[src/rtl/pipe_stage_skid_pkg.sv]
// Shared definitions for pipeline inter-stage registers.
//  - st_e: occupancy state, encoded as {m_valid, s_valid}
//  - CTRL_*: bit positions inside the control bundle, common to every stage
package pipe_stage_skid_pkg;

    // Encoding doubles as {main valid, skid valid}; 2'b01 is unreachable.
    typedef enum logic [1:0] {
        ST_EMPTY = 2'b00,
        ST_ONE   = 2'b10,
        ST_FULL  = 2'b11
    } st_e;

    localparam int unsigned CTRL_BRANCH   = 0;
    localparam int unsigned CTRL_MEMREAD  = 1;
    localparam int unsigned CTRL_MEMTOREG = 2;
    localparam int unsigned CTRL_ALUOP_LO = 3;
    localparam int unsigned CTRL_ALUOP_HI = 4;
    localparam int unsigned CTRL_MEMWRITE = 5;
    localparam int unsigned CTRL_ALUSRC   = 6;
    localparam int unsigned CTRL_REGWRITE = 7;
    localparam int unsigned CTRL_UNCOND   = 8;
    localparam int unsigned CTRL_BRREG    = 9;
    localparam int unsigned CTRL_NZ       = 10;
    localparam int unsigned CTRL_WREG_LO  = 11;
    localparam int unsigned CTRL_WREG_HI  = 15;

    localparam int unsigned CTRL_W_MIN    = CTRL_WREG_HI + 1;

endpackage

[src/rtl/pipe_stage_skid_if.sv]
// Valid/ready handshake carrying a payload and a control bundle.
//  valid, data, ctrl : driven by master
//  ready             : driven by slave
interface pipe_stage_skid_if #(
    parameter int unsigned DATA_W = 64,
    parameter int unsigned CTRL_W = 16
);
    logic              valid;
    logic              ready;
    logic [DATA_W-1:0] data;
    logic [CTRL_W-1:0] ctrl;

    modport master (output valid, output data, output ctrl, input  ready);
    modport slave  (input  valid, input  data, input  ctrl, output ready);
endinterface

[src/rtl/pipe_stage_skid_sat_counter.sv]
// Saturating up-counter with synchronous active-high reset.
//  clock, reset : clocking
//  inc          : count this cycle
//  count        : current value, sticks at all-ones
module pipe_stage_skid_sat_counter #(
    parameter int unsigned WIDTH = 32
) (
    input  logic             clock,
    input  logic             reset,
    input  logic             inc,
    output logic [WIDTH-1:0] count
);
    localparam logic [WIDTH-1:0] CNT_MAX = '1;

    always_ff @(posedge clock) begin
        if (reset) begin
            count <= '0;
        end else if (inc && (count != CNT_MAX)) begin
            count <= count + WIDTH'(1);
        end
    end
endmodule

[src/rtl/pipe_stage_skid.sv]
// Inter-stage pipeline register with a two-entry skid buffer.
//  clock, reset : rising edge, synchronous active-high reset
//  flush        : drop all held and incoming entries
//  up           : upstream handshake (ready is registered)
//  dn           : downstream handshake (ctrl is zero whenever valid is low)
//  stall_cnt    : saturating count of cycles with dn.valid && !dn.ready
module pipe_stage_skid
    import pipe_stage_skid_pkg::*;
#(
    parameter int unsigned DATA_W      = 64,
    parameter int unsigned CTRL_W      = 16,
    parameter int unsigned STALL_CNT_W = 32
) (
    input  logic                   clock,
    input  logic                   reset,
    input  logic                   flush,
    pipe_stage_skid_if.slave       up,
    pipe_stage_skid_if.master      dn,
    output logic [STALL_CNT_W-1:0] stall_cnt
);
    st_e               state_q, state_d;
    logic [DATA_W-1:0] m_data_q, m_data_d;
    logic [CTRL_W-1:0] m_ctrl_q, m_ctrl_d;
    logic [DATA_W-1:0] s_data_q, s_data_d;
    logic [CTRL_W-1:0] s_ctrl_q, s_ctrl_d;

    logic m_valid;
    logic s_valid;
    logic accept;
    logic drain;

    // Valid bits come straight out of the state encoding.
    assign m_valid = state_q[1];
    assign s_valid = state_q[0];

    assign accept = up.valid && !s_valid;
    assign drain  = m_valid && dn.ready;

    // State and storage registers.
    always_ff @(posedge clock) begin
        if (reset) begin
            state_q  <= ST_EMPTY;
            m_data_q <= '0;
            m_ctrl_q <= '0;
            s_data_q <= '0;
            s_ctrl_q <= '0;
        end else begin
            state_q  <= state_d;
            m_data_q <= m_data_d;
            m_ctrl_q <= m_ctrl_d;
            s_data_q <= s_data_d;
            s_ctrl_q <= s_ctrl_d;
        end
    end

    // Next state and storage updates. m_ctrl is zeroed whenever the main
    // entry goes invalid so the downstream control bundle reads as a NOP
    // straight from a register.
    always_comb begin
        state_d  = state_q;
        m_data_d = m_data_q;
        m_ctrl_d = m_ctrl_q;
        s_data_d = s_data_q;
        s_ctrl_d = s_ctrl_q;

        if (flush) begin
            state_d  = ST_EMPTY;
            m_ctrl_d = '0;
        end else begin
            unique case (state_q)
                ST_EMPTY: begin
                    if (accept) begin
                        state_d  = ST_ONE;
                        m_data_d = up.data;
                        m_ctrl_d = up.ctrl;
                    end
                end
                ST_ONE: begin
                    if (accept && drain) begin
                        m_data_d = up.data;
                        m_ctrl_d = up.ctrl;
                    end else if (accept) begin
                        state_d  = ST_FULL;
                        s_data_d = up.data;
                        s_ctrl_d = up.ctrl;
                    end else if (drain) begin
                        state_d  = ST_EMPTY;
                        m_ctrl_d = '0;
                    end
                end
                ST_FULL: begin
                    if (drain) begin
                        state_d  = ST_ONE;
                        m_data_d = s_data_q;
                        m_ctrl_d = s_ctrl_q;
                    end
                end
                default: begin
                    state_d  = ST_EMPTY;
                    m_ctrl_d = '0;
                end
            endcase
        end
    end

    assign up.ready = !s_valid;
    assign dn.valid = m_valid;
    assign dn.data  = m_data_q;
    assign dn.ctrl  = m_ctrl_q;

    // Performance monitor: cycles the head entry waits on downstream.
    pipe_stage_skid_sat_counter #(
        .WIDTH (STALL_CNT_W)
    ) u_stall_cnt (
        .clock (clock),
        .reset (reset),
        .inc   (m_valid && !dn.ready),
        .count (stall_cnt)
    );
endmodule

[src/flat_wrapper.sv]
// flat-port wrapper written by rule: the top's interface ports become plain ports
module pipe_stage_skid_flat import pipe_stage_skid_pkg::*;
#(
    parameter int unsigned DATA_W      = 64,
    parameter int unsigned CTRL_W      = 16,
    parameter int unsigned STALL_CNT_W = 32
)
  (clock, reset, flush, stall_cnt, up_valid, up_data, up_ctrl, up_ready, dn_valid, dn_data, dn_ctrl, dn_ready);
  pipe_stage_skid_if #(.DATA_W(DATA_W), .CTRL_W(CTRL_W)) up_i ();
  pipe_stage_skid_if #(.DATA_W(DATA_W), .CTRL_W(CTRL_W)) dn_i ();
  input  logic clock;
  input  logic reset;
  input  logic flush;
  output logic [STALL_CNT_W-1:0] stall_cnt;
  input wire logic [$bits(up_i.valid)-1:0] up_valid;
  input wire logic [$bits(up_i.data)-1:0] up_data;
  input wire logic [$bits(up_i.ctrl)-1:0] up_ctrl;
  output wire logic [$bits(up_i.ready)-1:0] up_ready;
  output wire logic [$bits(dn_i.valid)-1:0] dn_valid;
  output wire logic [$bits(dn_i.data)-1:0] dn_data;
  output wire logic [$bits(dn_i.ctrl)-1:0] dn_ctrl;
  input wire logic [$bits(dn_i.ready)-1:0] dn_ready;
  assign up_i.valid = up_valid;
  assign up_i.data = up_data;
  assign up_i.ctrl = up_ctrl;
  assign up_ready = up_i.ready;
  assign dn_valid = dn_i.valid;
  assign dn_data = dn_i.data;
  assign dn_ctrl = dn_i.ctrl;
  assign dn_i.ready = dn_ready;
  pipe_stage_skid #(.DATA_W(DATA_W), .CTRL_W(CTRL_W), .STALL_CNT_W(STALL_CNT_W)) u_core (.clock(clock), .reset(reset), .flush(flush), .up(up_i), .dn(dn_i), .stall_cnt(stall_cnt));
endmodule
[config.mk]
export PLATFORM = asap7
export DESIGN_NAME = pipe_stage_skid_flat
export DESIGN_NICKNAME = d
export VERILOG_FILES = /design/src/rtl/pipe_stage_skid_pkg.sv /design/src/rtl/pipe_stage_skid_if.sv /design/src/rtl/pipe_stage_skid_sat_counter.sv /design/src/rtl/pipe_stage_skid.sv /design/src/flat_wrapper.sv
export SDC_FILE = /design/constraint.sdc
export NUM_CORES = 1
export LEC_CHECK = 0
export ABC_AREA = 1
export ABC_CLOCK_PERIOD_IN_PS = 370
export BUFFER_PORTS_ARGS = -buffer_cell BUFx2_ASAP7_75t_R
export CAP_MARGIN = 5
export CORE_MARGIN = 1
export CORE_UTILIZATION = 50
export CORNER = BC
export DETAILED_ROUTE_END_ITERATION = 10
export MAX_ROUTING_LAYER = M5
export PLACE_DENSITY = 0.74
export REMOVE_ABC_BUFFERS = 1
export SLEW_MARGIN = 40
export SYNTH_ARGS = -nofsm -noshare
export SYNTH_HDL_FRONTEND = slang
export SYNTH_SLANG_ARGS = --single-unit
[constraint.sdc]
# times in ps, capacitances in fF
create_clock -name clock -period 370 [get_ports clock]
set_input_delay 74 -clock clock [delete_from_list [all_inputs] [get_ports clock]]
set_output_delay 74 -clock clock [all_outputs]
set_load 1 [all_outputs]
---- Word-level counts from Yosys, hierarchy flattened ----
Index checks and enable logic that the tools add are counted.
storage, ports and cells
  register bits ........................... 194
  bits of input ports ..................... 85
cells by class
  add/sub/neg operators ................... 1
  equality and inequality tests ........... 10
  muxes and demuxes ....................... 16
  bitwise gates (word level) .............. 2
  reduce and logical (&&, ||, !) cells .... 14
operators with widths
  kind                                                    count
  two-way mux 64 bit                                      3
  case mux 64 bit (3 select lines)                        1
  two-way mux 16 bit                                      5
  case mux 16 bit (3 select lines)                        1
  adder 32 x 1 -> 32 bit (second input constant)          1
  inequality test 32 bit (second input constant)          1
  AND reduction 4 bit                                     3
  two-way mux 2 bit                                       5
  inequality test 2 x 1 -> 1 bit (second input constant)  3
  inequality test 3 x 1 -> 1 bit (second input constant)  2
  case mux 2 bit (3 select lines)                         1
  logical AND 1 bit                                       5
  AND reduction 5 bit                                     1
  == test 2 bit (second input constant)                   2
  inequality test 3 bit (second input constant)           1
  nonzero test 3 bit                                      1
  logical NOT 1 bit                                       2
  logical NOT 2 bit                                       1
  inequality test 2 bit (second input constant)           1
  NOT 1 bit                                               2
  OR reduction 2 bit                                      1

---- Logic depth before layout (Yosys ltp) ----
  word-level depth ........................ 5
  mapped depth ............................ 9
  mapped depth without buffers ............ 9

---- Hierarchy ----
A second synthesis with hierarchy kept.
second synthesis, totals
  cell total of the unflattened synthesis .. 1270
  area total of the unflattened synthesis .. 167.262 um^2
by module, submodules not included
  module                       times used  cells each  area each (um^2)  sequential area each (um^2)
  pipe_stage_skid              1           956         131.876           47.239
  pipe_stage_skid_sat_counter  1           314         35.386            9.331

---- Worst setup path after synthesis ----
Ideal clock, no wire load.
  kind .................................... in2reg
  from .................................... input dn_ready
  to ...................................... register u_core.s_ctrl_q[13]
  arrival time ............................ 213.7 ps
  data required time ...................... 354.8 ps
  path slack .............................. 141.1 ps
  stages on the path ...................... 8
  buffers on the path ..................... 3
  path through ............................ NOR2x2 -> INVx3 -> OR4x1 -> BUFx2 -> BUFx3 -> BUFx3 -> NAND2x1 -> OA211x2
on the way
  longest elaborated chain between the ends .. 4
RTL lines
  element                               line                   source
  start, declared                       flat_wrapper.sv:22     input wire logic [$bits(dn_i.ready)-1:0] dn_ready;
  logical AND 1 bit                     pipe_stage_skid.sv:37  assign drain = m_valid && dn.ready;
  logical AND 1 bit                     pipe_stage_skid.sv:79  if (accept && drain) begin
  NOT 1 bit (no source line)            -
  AND reduction 4 bit (no source line)  -
  end signal, assigned                  pipe_stage_skid.sv:52  s_ctrl_q <= s_ctrl_d;
  end, declared                         pipe_stage_skid.sv:25  logic [CTRL_W-1:0] s_ctrl_q, s_ctrl_d;
No other way between the ends.
A chain may end at the register's enable or synchronous reset.

---- Worst setup path in the final report ----
  from .................................... register u_core.state_q[1]
  to ...................................... register u_core.s_data_q[47]
on the way
  longest elaborated chain between the ends .. 4
  elaborated cells on any way between the ends .. 5
  those cells by class .................... eq/ne: 1; bitwise: 1; reduce/logical: 3
RTL lines
  element                                   line                   source
  start, declared                           pipe_stage_skid.sv:21  st_e state_q, state_d;
  start signal, assigned                    pipe_stage_skid.sv:48  state_q <= state_d;
  logical AND 1 bit                         pipe_stage_skid.sv:37
  logical AND 1 bit                         pipe_stage_skid.sv:79
  NOT 1 bit (no source line)                -
  AND reduction 4 bit (no source line) (*)  -
  end signal, assigned                      pipe_stage_skid.sv:51  s_data_q <= s_data_d;
  end, declared                             pipe_stage_skid.sv:24  logic [DATA_W-1:0] s_data_q, s_data_d;
Mark *: on every way between the ends. The rest lies on a longest branch, timed or not.

==> impl_summary.txt <==
----------------------------------------------------
[Die]
  Core region area ... around 290 um^2
  Die area ... around 370 um^2
  Io pins ... ~200
  Die span in y ... ~19 um
  Cell row count ... 63
  Overall die width ... just under 20 um
  Initial cell density of the core ... approximately half

[Timing]
  Least-Margin Pin Slew ... ~190 ps
  Achievable Freq ... between 3000 and 4000 MHz
  Unrepaired setup endpoints after global routing ... no
  Post-Route Hold Slack ... 29.0 ps
  Setup violations, final ... 0
  Slew headroom ... about 41%
  Shortest clock period the worst path allows after layout ... about 290 ps
  Number of hold violations in the final report ... 0
  Tcrit/Tclk final ... ~77%
  Number of max-slew violations in the final report ... 0
  Post-Route Skew ... 4.96 ps
  Setup TNS ... 0 ps

[Placement]
  IO buf count ... around 200
  Dpl cell area ... roughly 160 um^2
  DPL Wire Length ... ~2200 um
  Routability congestion estimate from global placement ... approximately 0.60
  Cells after DPL ... between 1,000 and 1,500

[Logic synthesis]
  Synthesis warning total ... 1
  Avg Inst Size Synth ... 0.121 um^2
  Library cell with the largest summed area after synthesis ... DFFHQNx1_ASAP7_75t_R
  Adder-cell share of the synthesized area ... 0%
  Unique cell type count in the Yosys netlist ... 28
  Area contributors post-synth ... DFFHQNx1_ASAP7_75t_R 38%, NAND2x1_ASAP7_75t_R 12%, OA211x2_ASAP7_75t_R 7.6%
  Post-synthesis sequential area ratio ... a little under two fifths
  Gate count of the mapped netlist ... around 1,200
  Synthesized-area fraction occupied by ao, oa, aoi and oai cells ... between 20% and 30%
  Simple-Gate Fraction of Synth Area ... a little over a quarter
  Area share of xor/xnor cells in the synthesized design ... 0%
  Mapped cell area ... roughly 150 um^2
  Total of flip-flops plus latches after synthesis ... 194
  Fraction of synthesized cell area taken by the top area cell type ... between 30% and 40%
  Dominant combinational cell family by area after synthesis ... simple AND/OR/NAND/NOR gates

[Drt]
  Total length of routed M4 wires ... 234 um
  Routed M3 length ... 1480 um
  Detail Route Antenna Nets ... 0
  DRC violation count after routing ... 0
  Routed wire length ... about 3200 um
  Via count of the routed design ... around 11,000
  Average detailed-routed wire length per instance ... about 2.1 um
  M2 Routed Length ... between 1000 and 1500 um
  Iter 0 DRT Violations ... roughly 200
  Vias per inst ... ~7.1
  Drt first pass iters ... 4

[Clock network]
  Total clock buffers created by CTS ... 17
  Clock tree from TritonCTS ... built
  Gates resized, CTS repair ... 0
  Clock net sink count ... approximately 190
  Root buf cell ... BUFx4_ASAP7_75t_R
  Post-CTS Hold Fix Bufs ... 0
  Clk Latency, worst-skew pair ... roughly 65 ps
  Buffer count from post-CTS setup fixing ... 0
  Clock-pin slew of the registers on the worst-case setup and hold paths ... about 17 ps
  H-tree depth ... 4
  Largest buffer count on any clock path ... 2

[GRT]
  Wire length of the first global-routing pass ... 4970 um
  Overall overflow remaining after global route ... 0
  Overall routing resource usage ... a little over an eighth
  Largest net degree at the start of global routing ... between 70 and 80
  Vias in the first global route ... 10,200

[Finish]
  Total number of nets in the final design ... about 1,500
  Cell area after layout ... between 150 and 200 um^2
  Commonest cells after routing, fill and taps aside ... 201 x BUFx2_ASAP7_75t_R, 198 x NAND2x1_ASAP7_75t_R, 194 x DFFHQNx1_ASAP7_75t_R
  Final Core Density ... ~58%
  Area overhead of the layout relative to synthesis ... 13.4%
  Non-Filler Instances ... between 1,500 and 2,000
  Final antenna diode count ... 0
  Share of post-route cells with drive strength above 1 ... between 30% and 40%
  Most common library cell in the layout ignoring fill and taps ... BUFx2_ASAP7_75t_R

[Setup path]
  Critical-path top delay cell ... OR4x2_ASAP7_75t_R
  Critical path data required time ... about 420 ps
  Startpoint kind of the worst setup timing path ... flop
  Critical path peak fanout ... 52
  Largest stage delay on the critical path ... approximately 70 ps
  Worst setup path class ... reg2reg
  Arrival time reported for the critical path endpoint ... roughly 340 ps
  Setup crit end kind ... flop
  CP cell instances ... NOR2x2, INVx3, OR4x2, BUFx24, NAND2x1, OA211x2

[Run]
  Number of maximum-capacitance constraint violations ... 0

[Power]
  LEAKAGE ... ~100 nW
  Maximum vdd ir drop ... between 4 and 5 mV
  Total power per unit cell area ... 10,500 nW/um^2

[Run status]
  Status ... complete, no violations

[Hold path]
  Min-delay worst type ... in2reg

----------------------------------------------------
## synthesized netlist by cell type
cell type             count
AND2x2_ASAP7_75t_R       13
AND3x1_ASAP7_75t_R        2
AND3x2_ASAP7_75t_R        1
AND4x1_ASAP7_75t_R        1
AND4x2_ASAP7_75t_R        1
AO21x1_ASAP7_75t_R       91
AOI21x1_ASAP7_75t_R      83
BUFx12f_ASAP7_75t_R       1
BUFx2_ASAP7_75t_R        75
BUFx3_ASAP7_75t_R        10
BUFx6f_ASAP7_75t_R        1
DFFHQNx1_ASAP7_75t_R    194
INVx1_ASAP7_75t_R       148
INVx2_ASAP7_75t_R         1
INVx3_ASAP7_75t_R         1
INVx4_ASAP7_75t_R         1
NAND2x1_ASAP7_75t_R     200
NAND2x2_ASAP7_75t_R       6
NAND3x1_ASAP7_75t_R       5
NOR2x1_ASAP7_75t_R      103
NOR2x2_ASAP7_75t_R        7
NOR3x1_ASAP7_75t_R        7
OA211x2_ASAP7_75t_R      96
OA21x2_ASAP7_75t_R       74
OAI21x1_ASAP7_75t_R      22
OR2x2_ASAP7_75t_R        16
OR3x1_ASAP7_75t_R        66
OR4x1_ASAP7_75t_R         2
## registers in the layout, summed over array words and instances, names as in the netlist
register	flops
u_core.u_stall_cnt.count	32
u_core.s_data_q	64
u_core.s_ctrl_q	16
u_core.dn.ctrl	16
u_core.state_q	2
u_core.dn.data	64
## final timing paths
check             cells after the start  slack, ps                     endpoint                         from
setup / recovery                      6         84          u_core.s_data_q[47]            u_core.state_q[1]
hold reg to reg                       1         40  u_core.u_stall_cnt.count[2]  u_core.u_stall_cnt.count[2]
setup reg to reg                      6         84          u_core.s_data_q[47]            u_core.state_q[1]
hold / removal                        2         29           u_core.s_ctrl_q[6]                   up_ctrl[6]
## report_power, final
| part | switching (mW) | total (mW) | internal, mW |
|---|---|---|---|
| clock network | 0.313 | 0.724 | 0.411 |
| logic | 0.107 | 0.211 | 0.104 |
| registers | 0.0148 | 0.837 | 0.822 |
## critical path, delay by kind of cell (launching register included)
family	cells	cell delay (ps)
buf+inv	2	65
simple gates	3	109
compound gates	1	21
flops	1	57
## logic make-up (layout without fill, tap and decap cells)
| logic type | count (synthesis) | count (layout) |
|---|---|---|
| AND/OR/NAND/NOR | 430 | 430 |
| AO/OA/AOI/OAI | 366 | 366 |
| buffers and inverters | 238 | 396 |
| flip-flops | 194 | 194 |
## cell type report
type / instances / area [um^2]
clock buffers: 25 / 5.25
clock inverters: 6 / 0.846
fillers: 1567 / 124
inverters: 151 / 6.71
multi-input cells: 796 / 78.6
flip-flops and latches: 194 / 56.6
well taps: 126 / 3.67
repair buffers: 214 / 16.6
## through the flow
step           setup slack, ps  power (mW)
6_report                  84.0        1.77
3_5_place_dp              70.8        1.07
3_3_place_gp              72.8        1.07
5_1_grt                   73.4        1.81
2_1_floorplan             -193        1.01
4_1_cts                    101        1.78
## layer usage
| layer | track usage [%] | vias to the layer above | part of all wire, % |
|---|---|---|---|
| M1 | - | 4298 | - |
| M2 | 24.1 | 5795 | 41 |
| M3 | 20.5 | 539 | 47 |
| M4 | 2.52 | 150 | 7.4 |
| M5 | 3.72 | 0 | 4.8 |
| M6 | - | 0 | 0 |
| M7 | - | - | 0 |
No activity file was read; power rests on OpenSTA's default activity.
